==> config.mk <==
export PLATFORM = ihp-sg13g2
export DESIGN_NAME = uart_tx
export DESIGN_NICKNAME = d
export VERILOG_FILES = /design/src/rtl/uart_pkg.sv /design/src/rtl/uart_tx.sv
export SDC_FILE = /design/constraint.sdc
export NUM_CORES = 1
export LEC_CHECK = 0
export BUFFER_PORTS_ARGS = -buffer_cell sg13g2_buf_2
export CORE_MARGIN = 24
export CORE_UTILIZATION = 45
export CTS_CLUSTER_DIAMETER = 40
export DETAILED_ROUTE_END_ITERATION = 12
export PLACE_DENSITY = 0.66
export SLEW_MARGIN = 20
export SYNTH_ARGS = -nofsm -noshare
export SYNTH_HDL_FRONTEND = slang
export SYNTH_SLANG_ARGS = --single-unit
==> constraint.sdc <==
create_clock -name clk -period 1.07 [get_ports clk]
set_input_delay 0.0535 -clock clk [delete_from_list [all_inputs] [get_ports clk]]
set_output_delay 0.0535 -clock clk [all_outputs]
set_load 0.05 [all_outputs]
==> src/rtl/uart_pkg.sv <==
// -----------------------------------------------------------------------------
// uart_pkg
// Shared definitions for the MMIO UART subsystem (transmitter and receiver).
//   OVERSAMPLE    : tick strobes per serial bit period
//   uart_state_e  : frame state shared by both directions
// -----------------------------------------------------------------------------
package uart_pkg;

    localparam int unsigned OVERSAMPLE = 16;

    typedef enum logic [1:0] {
        IDLE  = 2'd0,
        START = 2'd1,
        DATA  = 2'd2,
        STOP  = 2'd3
    } uart_state_e;

endpackage

==> src/rtl/uart_tx.sv <==
// -----------------------------------------------------------------------------
// uart_tx
// UART serializer: start bit (low), DATA_BITS data bits LSB first, stop bit
// (high). Bit timing is taken from an external 16x oversampling strobe.
// Ports:
//   clk     : system clock, rising edge
//   arst_n  : asynchronous active-low reset
//   start   : send request, only honoured in IDLE
//   tick    : one-clk oversampling strobe, 16 per bit period
//   din     : word to send, captured when start is accepted
//   tx_done : one-clk pulse when the final stop tick is consumed
//   tx      : registered serial line, idle high
// -----------------------------------------------------------------------------
module uart_tx
    import uart_pkg::*;
#(
    parameter int unsigned DATA_BITS     = 8,
    parameter int unsigned STOP_BIT_TICK = 16
) (
    input  logic                 clk,
    input  logic                 arst_n,
    input  logic                 start,
    input  logic                 tick,
    input  logic [DATA_BITS-1:0] din,
    output logic                 tx_done,
    output logic                 tx
);

    // Tick counter must hold both 0..15 and 0..STOP_BIT_TICK-1.
    localparam int unsigned TW = ($clog2(STOP_BIT_TICK) > 4) ? $clog2(STOP_BIT_TICK) : 4;
    localparam int unsigned BW = $clog2(DATA_BITS);

    localparam logic [TW-1:0] BIT_LAST  = TW'(OVERSAMPLE - 1);
    localparam logic [TW-1:0] STOP_LAST = TW'(STOP_BIT_TICK - 1);
    localparam logic [BW-1:0] DATA_LAST = BW'(DATA_BITS - 1);

    uart_state_e          r_state,    w_state_nxt;
    logic [TW-1:0]        r_tick_cnt, w_tick_cnt_nxt;
    logic [BW-1:0]        r_bit_cnt,  w_bit_cnt_nxt;
    logic [DATA_BITS-1:0] r_shreg,    w_shreg_nxt;
    logic                 r_tx,       w_tx_nxt;
    logic                 w_done;

    always_ff @(posedge clk or negedge arst_n) begin
        if (!arst_n) begin
            r_state    <= IDLE;
            r_tick_cnt <= '0;
            r_bit_cnt  <= '0;
            r_shreg    <= '0;
            r_tx       <= 1'b1;
        end else begin
            r_state    <= w_state_nxt;
            r_tick_cnt <= w_tick_cnt_nxt;
            r_bit_cnt  <= w_bit_cnt_nxt;
            r_shreg    <= w_shreg_nxt;
            r_tx       <= w_tx_nxt;
        end
    end

    // tx is registered from the current state's line level, so the line
    // lags the state by one clk and never glitches.
    always_comb begin
        w_state_nxt    = r_state;
        w_tick_cnt_nxt = r_tick_cnt;
        w_bit_cnt_nxt  = r_bit_cnt;
        w_shreg_nxt    = r_shreg;
        w_tx_nxt       = 1'b1;
        w_done         = 1'b0;

        case (r_state)
            IDLE: begin
                w_tx_nxt = 1'b1;
                // A tick coinciding with acceptance is deliberately not counted.
                if (start) begin
                    w_shreg_nxt    = din;
                    w_tick_cnt_nxt = '0;
                    w_state_nxt    = START;
                end
            end
            START: begin
                w_tx_nxt = 1'b0;
                if (tick) begin
                    if (r_tick_cnt == BIT_LAST) begin
                        w_tick_cnt_nxt = '0;
                        w_bit_cnt_nxt  = '0;
                        w_state_nxt    = DATA;
                    end else begin
                        w_tick_cnt_nxt = r_tick_cnt + TW'(1);
                    end
                end
            end
            DATA: begin
                w_tx_nxt = r_shreg[0];
                if (tick) begin
                    if (r_tick_cnt == BIT_LAST) begin
                        w_tick_cnt_nxt = '0;
                        w_shreg_nxt    = r_shreg >> 1;
                        if (r_bit_cnt == DATA_LAST) begin
                            w_state_nxt = STOP;
                        end else begin
                            w_bit_cnt_nxt = r_bit_cnt + BW'(1);
                        end
                    end else begin
                        w_tick_cnt_nxt = r_tick_cnt + TW'(1);
                    end
                end
            end
            STOP: begin
                w_tx_nxt = 1'b1;
                if (tick) begin
                    if (r_tick_cnt == STOP_LAST) begin
                        w_done      = 1'b1;
                        w_state_nxt = IDLE;
                    end else begin
                        w_tick_cnt_nxt = r_tick_cnt + TW'(1);
                    end
                end
            end
            default: begin
                w_tx_nxt    = 1'b1;
                w_state_nxt = IDLE;
            end
        endcase
    end

    assign tx      = r_tx;
    assign tx_done = w_done;

endmodule

# Word level (Yosys, flattened, before mapping)
# Cells that the tools add are included.
word_totals:
  regBits: 18
  input_bits: 12
  output_inout_bits: 2
op_classes:
  n_addsub: 2
  eq_ne: 16
  n_mux: 29
  n_reduce_logical: 9
ops:
  columns: ["cell", "count"]
  rows:
  - ["2-to-1 mux 8 bit", 3]
  - ["2-to-1 mux 4 bit", 5]
  - ["!= test 2 bit (second input constant)", 10]
  - ["2-to-1 mux 2 bit", 8]
  - ["case mux 8 bit (2 select lines)", 1]
  - ["2-to-1 mux 3 bit", 5]
  - ["case mux 4 bit (3 select lines)", 1]
  - ["case mux 2 bit (4 select lines)", 1]
  - ["AND reduction 4 bit", 2]
  - ["AND reduction 8 bit", 1]
  - ["case mux 3 bit (2 select lines)", 1]
  - ["AND reduction 6 bit", 1]
  - ["adder 4 x 1 -> 4 bit (second input constant)", 1]
  - ["== test 2 bit (second input constant)", 2]
  - ["== test 4 bit (second input constant)", 1]
  - ["nonzero test 2 bit", 2]
  - ["OR reduction 2 bit", 2]
  - ["adder 3 x 1 -> 3 bit (second input constant)", 1]
  - ["== test 3 bit (second input constant)", 1]
  - ["2-to-1 mux 1 bit", 3]
  - ["case mux 1 bit (3 select lines)", 1]
  - ["== test 2 x 1 -> 1 bit (second input constant)", 1]
  - ["logical NOT 2 bit", 1]
  - ["!= test 2 x 1 -> 1 bit (second input constant)", 1]

# Logic depth before layout (Yosys ltp)
# Gate-level depths: netlist of the first run.
logic_depth:
  depth_word: 5
  depth_mapped: 6

# Worst setup path before layout of the first run
# OpenSTA, ideal clock, no wires.
synth_timing:
  path_kind: "flip-flop to output port"
  start: "register r_tick_cnt[3]"
  end: "output port tx_done"
  t_arrival_ns: 0.860
  t_required_ns: 1.016
  slack_ns: 0.157
  path_stages_with_launch: 5
  path_buffers: 1
  cell_sequence: "dfrbpq_1 -> and4_1 -> buf_8 -> and2_2 -> and3_1"
synth_via:
  elab_chain_cells: 4
synth_rtl:
  columns: ["element", "line_no", "text"]
  rows:
  - ["start: declaration", "uart_tx.sv:38", "logic [TW-1:0] r_tick_cnt, w_tick_cnt_nxt;"]
  - ["start signal: assignment", "uart_tx.sv:53", "r_tick_cnt <= w_tick_cnt_nxt;"]
  - ["== test 4 bit", "uart_tx.sv:111", "if (r_tick_cnt == STOP_LAST) begin"]
  - ["2-to-1 mux 1 bit", "uart_tx.sv:111", null]
  - ["2-to-1 mux 1 bit", "uart_tx.sv:110", "if (tick) begin"]
  - ["2-to-1 mux 1 bit", "uart_tx.sv:70", "case (r_state)"]
  - ["end: declaration", "uart_tx.sv:25", "output logic tx_done,"]
# Every way passes these cells.

# Worst setup path after layout of the first run
layout_timing:
  start: "register r_tick_cnt[0]"
  end: "register r_shreg[4]"
layout_via:
  elab_chain_cells: 3
layout_rtl:
  columns: ["element", "line_no", "text"]
  rows:
  - ["== test 4 bit", "uart_tx.sv:95", "if (r_tick_cnt == BIT_LAST) begin"]
  - ["!= test 2 bit (no source line)", null, null]
  - ["AND reduction 4 bit (no source line)", null, null]
  - ["end signal: assignment", "uart_tx.sv:55", "r_shreg <= w_shreg_nxt;"]
  - ["end: declaration", "uart_tx.sv:40", "logic [DATA_BITS-1:0] r_shreg, w_shreg_nxt;"]
# Every way passes these cells.
# A chain may end at the register's enable or synchronous reset.

==> flow_metrics.py, run 1 <==
metrics = {
    "place": {
        "dp.cells": 132,
        "post_dp_cell_area_um2": 1930,
        "io_buffers": 13,
        "hpwlAfterDp_mm": 2.41,
        "routabilityCongestion": 0.477,
    },
    "floorplanning": {
        "core-area_um2": 3800,
        "n_tap_cell": 0,
        "die-area_um2": 12300,
        "ios": 14,
        "rows": 16,
        "die_x_um": 111,
        "die_h_um": 111,
        "start_util_pct": 47.1,
    },
    "detailed_routing": {
        "dr_wl_metal4_um": 84,
        "viasPerCell": 6.29,
        "wl_metal2_mm": 1.68,
        "vias": 900,
        "ant_nets": 0,
        "wl_metal3_mm": 1.39,
        "wirelength_mm": 3.16,
        "drt_iter0_markers": 82,
        "wl_per_cell_um": 22.1,
        "dr.pass1.iters": 4,
        "drc_errors": 0,
    },
    "logic_synthesis": {
        "syn-mean-instance-area_um2": 16.0,
        "synth_cells": 112,
        "ys_seq_area_share_pct": 49.2,
        "synthesis.area_um2": 1790,
        "synth_nets": 124,
        "synth-seq-cells": 18,
        "yosys_warnings": 1,
        "ys_types": 27,
    },
    "clock_network": {
        "clock_sinks": 18,
        "clk_latency_ns": 0.19,
        "cts.htree.levels": 2,
        "cts_tree": "done",
        "max-clock-path-buffers": 2,
        "cts_made_buffers": 5,
        "root_buffer": "buf_2",
        "path_clk_slew_ns": 0.06,
    },
    "critical_path": {
        "arrival_ns": 1.04,
        "critical_path_class": "reg -> reg",
        "startpoint_type": "flop",
        "crit_required_ns": 1.12,
        "end_kind": "flop",
        "cp_max_fo": 8,
    },
    "layout": {
        "area_growth_pct": 14.8,
        "nets": 155,
        "fillers": 213,
        "fin_cells": 143,
        "design_area_um2": 2060,
        "antenna_cells": 0,
        "drive_above_1_share_pct": 23.1,
    },
    "global_routing": {
        "grt_pass1_vias": 877,
        "grt_use_total_pct": 3.87,
        "grt_pass1_wl_mm": 5.22,
        "grt_max_degree": 9,
        "grt_remaining_overflow": 0,
        "antenna_found_initial": 0,
    },
    "pwr": {
        "vdd_drop_max_v": 0.00758,
        "report.power.total_mw": 2.31,
        "powerDensity_nw_per_um2": 1130,
        "leakage_nw": 119,
    },
    "sta": {
        "rsz0062_at_grt": "no",
        "post-route-period-util_pct": 92.3,
        "slew_violations": 0,
        "whs_ns": 0.0444,
        "fin_setup_tns_ns": 0,
        "timing.fmax_mhz": 1010,
        "skew_ns": 0.0120,
        "worstMarginPinSlew_ns": 0.229,
        "period_needed_ns": 0.988,
        "slew_headroom_pct": 90.9,
        "setup_viol": 0,
        "drv_fanout": 0,
        "hold_viol_final": 0,
    },
    "flow_run": {
        "max_cap_viol_count": 0,
    },
    "run_status": {
        "status": "finished clean",
    },
    "min_path": {
        "hp-class": "in -> async",
    },
}
through the flow:
stage,setup slack [ns],utilization [%]
detailed placement,0.0225,50.6
finish,0.0823,54.1
global placement,0.0644,50.6
floorplan,0.157,-
global route,0.00461,54.1
CTS,0.00646,52.5
final timing paths:
| kind | start | to | slack (ns) | depth (start not counted) |
|---|---|---|---|---|
| min in group clk | din[7] | r_shreg[7]$_DFFE_PN0P_ | 0.08 | 3 |
| setup / recovery | r_tick_cnt[0]$_DFFE_PN0P_ | r_shreg[4]$_DFFE_PN0P_ | 0.08 | 5 |
| max in group asynchronous | arst_n | r_bit_cnt[1]$_DFFE_PN0P_ | 0.72 | 2 |
| hold reg to reg | r_shreg[0]$_DFFE_PN0P_ | tx$_DFF_PN1_ | 0.30 | 1 |
| setup reg to reg | r_tick_cnt[0]$_DFFE_PN0P_ | r_shreg[4]$_DFFE_PN0P_ | 0.08 | 5 |
| hold / removal | arst_n | r_state[0]$_DFFE_PN0P_ | 0.04 | 1 |
power breakdown:
group	switching, mW	internal [mW]
logic	0.374	0.283
registers	0.111	1.29
clock network	0.153	0.0986
total	0.638	1.68
Yosys cell counts:
master	number	area [um^2]
buf_1	2	14.5
and3_1	4	50.8
nor4_1	2	21.8
nand2b_2	1	14.5
a21oi_2	2	29.0
and4_1	1	14.5
nand4_1	1	10.9
o21ai_1	13	118
nand2_1	6	43.5
inv_1	11	59.9
a21oi_1	8	72.6
and2_2	1	10.9
nor3_1	2	18.1
nor4_2	1	21.8
xnor2_1	1	14.5
and2_1	2	18.1
nand3_1	9	81.6
a22oi_1	7	75.9
nor2b_1	3	27.2
buf_8	2	47.2
a221oi_1	1	14.5
nand2b_1	5	45.4
nor2_1	6	43.5
a21o_1	1	12.7
mux2_1	1	18.1
buf_2	1	9.07
dfrbpq_1	18	882
cells in the final DEF, fill, tap and decap left out, drive strengths merged, types with 4 or more instances in the layout:
cell    count
o21ai      13
a21oi      10
and3        4
buf        34
dfrbpq     18
nand2       6
inv        13
nand2b      6
nor2        6
nand3       9
a22oi       7
area by class of cell:
class / count / area, um^2 / share of cell area (%)
Clock buffer: 5 / 45.4 / 2.21
Clock inverter: 2 / 10.9 / 0.530
Inverter: 11 / 59.9 / 2.91
Multi-Input combinational cell: 78 / 797 / 38.7
Sequential cell: 18 / 887 / 43.2
Timing Repair Buffer: 29 / 256 / 12.4
per-layer routing:
| metal | GRT usage [%] | up-vias | part of all wire (%) |
|---|---|---|---|
| Metal1 | - | 468 | - |
| Metal5 | 0 | - | 0.063 |
| Metal2 | 10.1 | 406 | 53 |
| Metal4 | 0 | 2 | 2.7 |
| Metal3 | 5.90 | 24 | 44 |
worst max-delay path, stage by stage (launching register included):
cell and delay [ns]:
dfrbpq_1 0.20, and4_1 0.18, buf_1 0.16, o21ai_1 0.09, buf_2 0.12, a22oi_1 0.10
cell families (layout without fill, tap and decap cells):
family / Yosys count / count (layout) / synth area share (%)
xor gates and xnor gates: 1 / 1 / 0.811
AOI/OAI and AO/OA: 32 / 32 / 18.0
muxes: 1 / 1 / 1.01
DFF: 18 / 18 / 49.2
and+or+nand+nor: 44 / 44 / 23.6
buffers and inverters: 16 / 47 / 7.30
state kept, by name, indices dropped and copies added (netlist names):
signal	count
tx	1
r_bit_cnt	3
r_state	2
r_shreg	8
r_tick_cnt	4
what timing repair did:
| item | CTS | global route |
|---|---|---|
| hold buffers | 0 | 0 |
| endpoints found under the setup margin | 2 | 12 |
| gates resized for setup | 2 | 9 |
| setup buffers | 1 | 3 |
| pin swaps | 1 | 2 |
Note: power is estimated with default switching activity, not from simulation.
==> inputs of run 2 (changes only) <==
CORE_MARGIN = 35   (was 24)
==> run 2 against run 1 <==
Clock skew fell by 0.0043 ns. First-iteration DRC count is 52% lower. Sequential share of layout area down 0.74 points. Critical path depth unchanged. Global-route usage fell by 1.2 points. Total power rose by 1.5%. Largest cell class unchanged. Routed wire length rose by 8.7%. Combinational power is 3.6% higher. Critical endpoint is now r_tick_cnt[3]$_DFFE_PN0P_. Setup slack got worse by 0.042 ns.
==> flow_metrics.py, run 2 (synthesized netlist as in run 1, its figures left out) <==
metrics = {
    "run_status": {
        "status": "finished clean",
    },
    "clock_network": {
        "cts_hold_buf": 0,
        "max-clock-path-buffers": 2,
        "clk_latency_ns": 0.19,
        "root_buffer": "buf_2",
        "path_clk_slew_ns": 0.06,
        "clock_sinks": 18,
        "cts_made_buffers": 5,
        "cts.htree.levels": 2,
        "cts_tree": "done",
    },
    "layout": {
        "area_growth_pct": 17.0,
        "drive_above_1_share_pct": 19.9,
        "antenna_cells": 0,
        "fin_cells": 151,
        "largest_reg_flops": 8,
        "final_common_cell": "buf_1",
        "final_cell_mix": "buf_1 (22), buf_2 (19), dfrbpq_1 (14), o21ai_1 (13), inv_1 (13)",
        "nets": 163,
        "design_area_um2": 2100,
        "top_register": "r_shreg",
        "reg.largest.list": "r_shreg x8, r_tick_cnt x4, r_bit_cnt x3",
    },
    "critical_path": {
        "crit_slowest_cell": "and4_2",
        "worst_path_largest_cell_delay_ns": 0.22,
        "crit_required_ns": 1.14,
        "critical_path_class": "reg -> reg",
        "arrival_ns": 1.10,
        "startpoint_type": "flop",
        "path_delay_family": "simple AND/OR/NAND/NOR gates",
        "cp_num_buf_inv": 1,
        "crit_path_cell_trace": "and4_2 -> buf_1 -> nand2_1 -> nor2_1 -> nor4_1",
        "cp_max_fo": 6,
        "end_kind": "flop",
    },
    "floorplanning": {
        "ios": 14,
        "start_util_pct": 50.2,
        "rows": 15,
        "die_h_um": 133,
        "core-area_um2": 3570,
        "n_tap_cell": 0,
        "die-area_um2": 17700,
        "die_x_um": 133,
    },
    "sta": {
        "skew_ns": 0.00771,
        "slew_violations": 0,
        "worstMarginPinSlew_ns": 0.231,
        "fin_setup_tns_ns": 0,
        "timing.fmax_mhz": 971,
        "hold_viol_final": 0,
        "setup_viol": 0,
        "period_needed_ns": 1.03,
        "post-route-period-util_pct": 96.2,
        "slew_headroom_pct": 90.8,
        "drv_fanout": 0,
        "timing.final.ws_setup_ns": 0.0405,
    },
    "flow_run": {
        "max_cap_viol_count": 0,
    },
    "place": {
        "io_buffers": 13,
        "dp.cells": 133,
        "hpwlAfterDp_mm": 2.55,
        "place_ws_ns": 0.0159,
        "post_dp_cell_area_um2": 1930,
        "routabilityCongestion": 0.471,
    },
    "detailed_routing": {
        "drc_errors": 0,
        "vias": 871,
        "wl_per_cell_um": 22.7,
        "viasPerCell": 5.77,
        "wirelength_mm": 3.43,
        "dr.pass1.iters": 4,
        "dr_wl_metal4_um": 39,
        "ant_nets": 0,
        "wl_metal3_mm": 1.56,
        "wl_metal2_mm": 1.84,
        "drt_iter0_markers": 39,
    },
    "pwr": {
        "leakage_nw": 101,
        "report.power.total_mw": 2.35,
        "powerDensity_nw_per_um2": 1120,
        "vdd_drop_max_v": 0.0178,
    },
    "global_routing": {
        "grt_max_degree": 9,
        "grt_remaining_overflow": 0,
        "grt_use_total_pct": 2.65,
        "grt_pass1_vias": 890,
        "grt_pass1_wl_mm": 5.26,
        "antenna_found_initial": 0,
    },
    "min_path": {
        "hp-class": "in -> async",
    },
}
## run 2: changes by cell type in the layout (fill, tap and decap cells not counted), sizes merged
cell  delta
buf      +8
## run 2: metal layers
metal | track usage (%) | share of wire (%) | vias up
Metal1 | - | - | 483
Metal2 | 6.20 | 54 | 380
Metal3 | 4.56 | 45 | 8
Metal4 | 0 | 1.1 | 0
Metal5 | 0 | 0 | -
## run 2: cell type report
type                    count  area (um^2)
fillers                   200         1470
flip-flops and latches     18          889
inverters                  11         59.9
multi-input cells          78          780
clock buffers               5         45.4
repair buffers             37          310
clock inverters             2         10.9
## run 2: report_power, final
| part | switching [mW] | internal, mW |
|---|---|---|
| Sequential | 0.120 | 1.30 |
| Combinational | 0.379 | 0.304 |
| Clock | 0.149 | 0.0985 |
## run 2: path summary, 6_finish.rpt
path	from	endpoint	slack, ns	cells past startpoint
setup / recovery	r_tick_cnt[2]$_DFFE_PN0P_	r_tick_cnt[3]$_DFFE_PN0P_	0.04	5
hold / removal	arst_n	r_bit_cnt[2]$_DFFE_PN0P_	0.04	1
setup reg to reg	r_tick_cnt[2]$_DFFE_PN0P_	r_tick_cnt[3]$_DFFE_PN0P_	0.04	5
hold reg to reg	r_shreg[2]$_DFFE_PN0P_	r_shreg[2]$_DFFE_PN0P_	0.31	2
max in group asynchronous	arst_n	r_tick_cnt[0]$_DFFE_PN0P_	0.73	2
min in group clk	din[7]	r_shreg[7]$_DFFE_PN0P_	0.08	3
## run 2: stage by stage
step           utilization, %  hold WS, ns
2_1_floorplan               -        0.151
3_3_place_gp             54.2        0.244
3_5_place_dp             54.2        0.246
4_1_cts                  57.3       0.0372
5_1_grt                  58.8       0.0236
6_report                 58.8       0.0449
## run 2: repair_timing
| item | 4_1_cts | 5_1_grt |
|---|---|---|
| hold endpoints to repair | 0 | 0 |
| gates resized for setup | 5 | 2 |
| pin swaps | 3 | 2 |
| setup buffers | 4 | 7 |
| endpoints found under the setup margin | 8 | 7 |
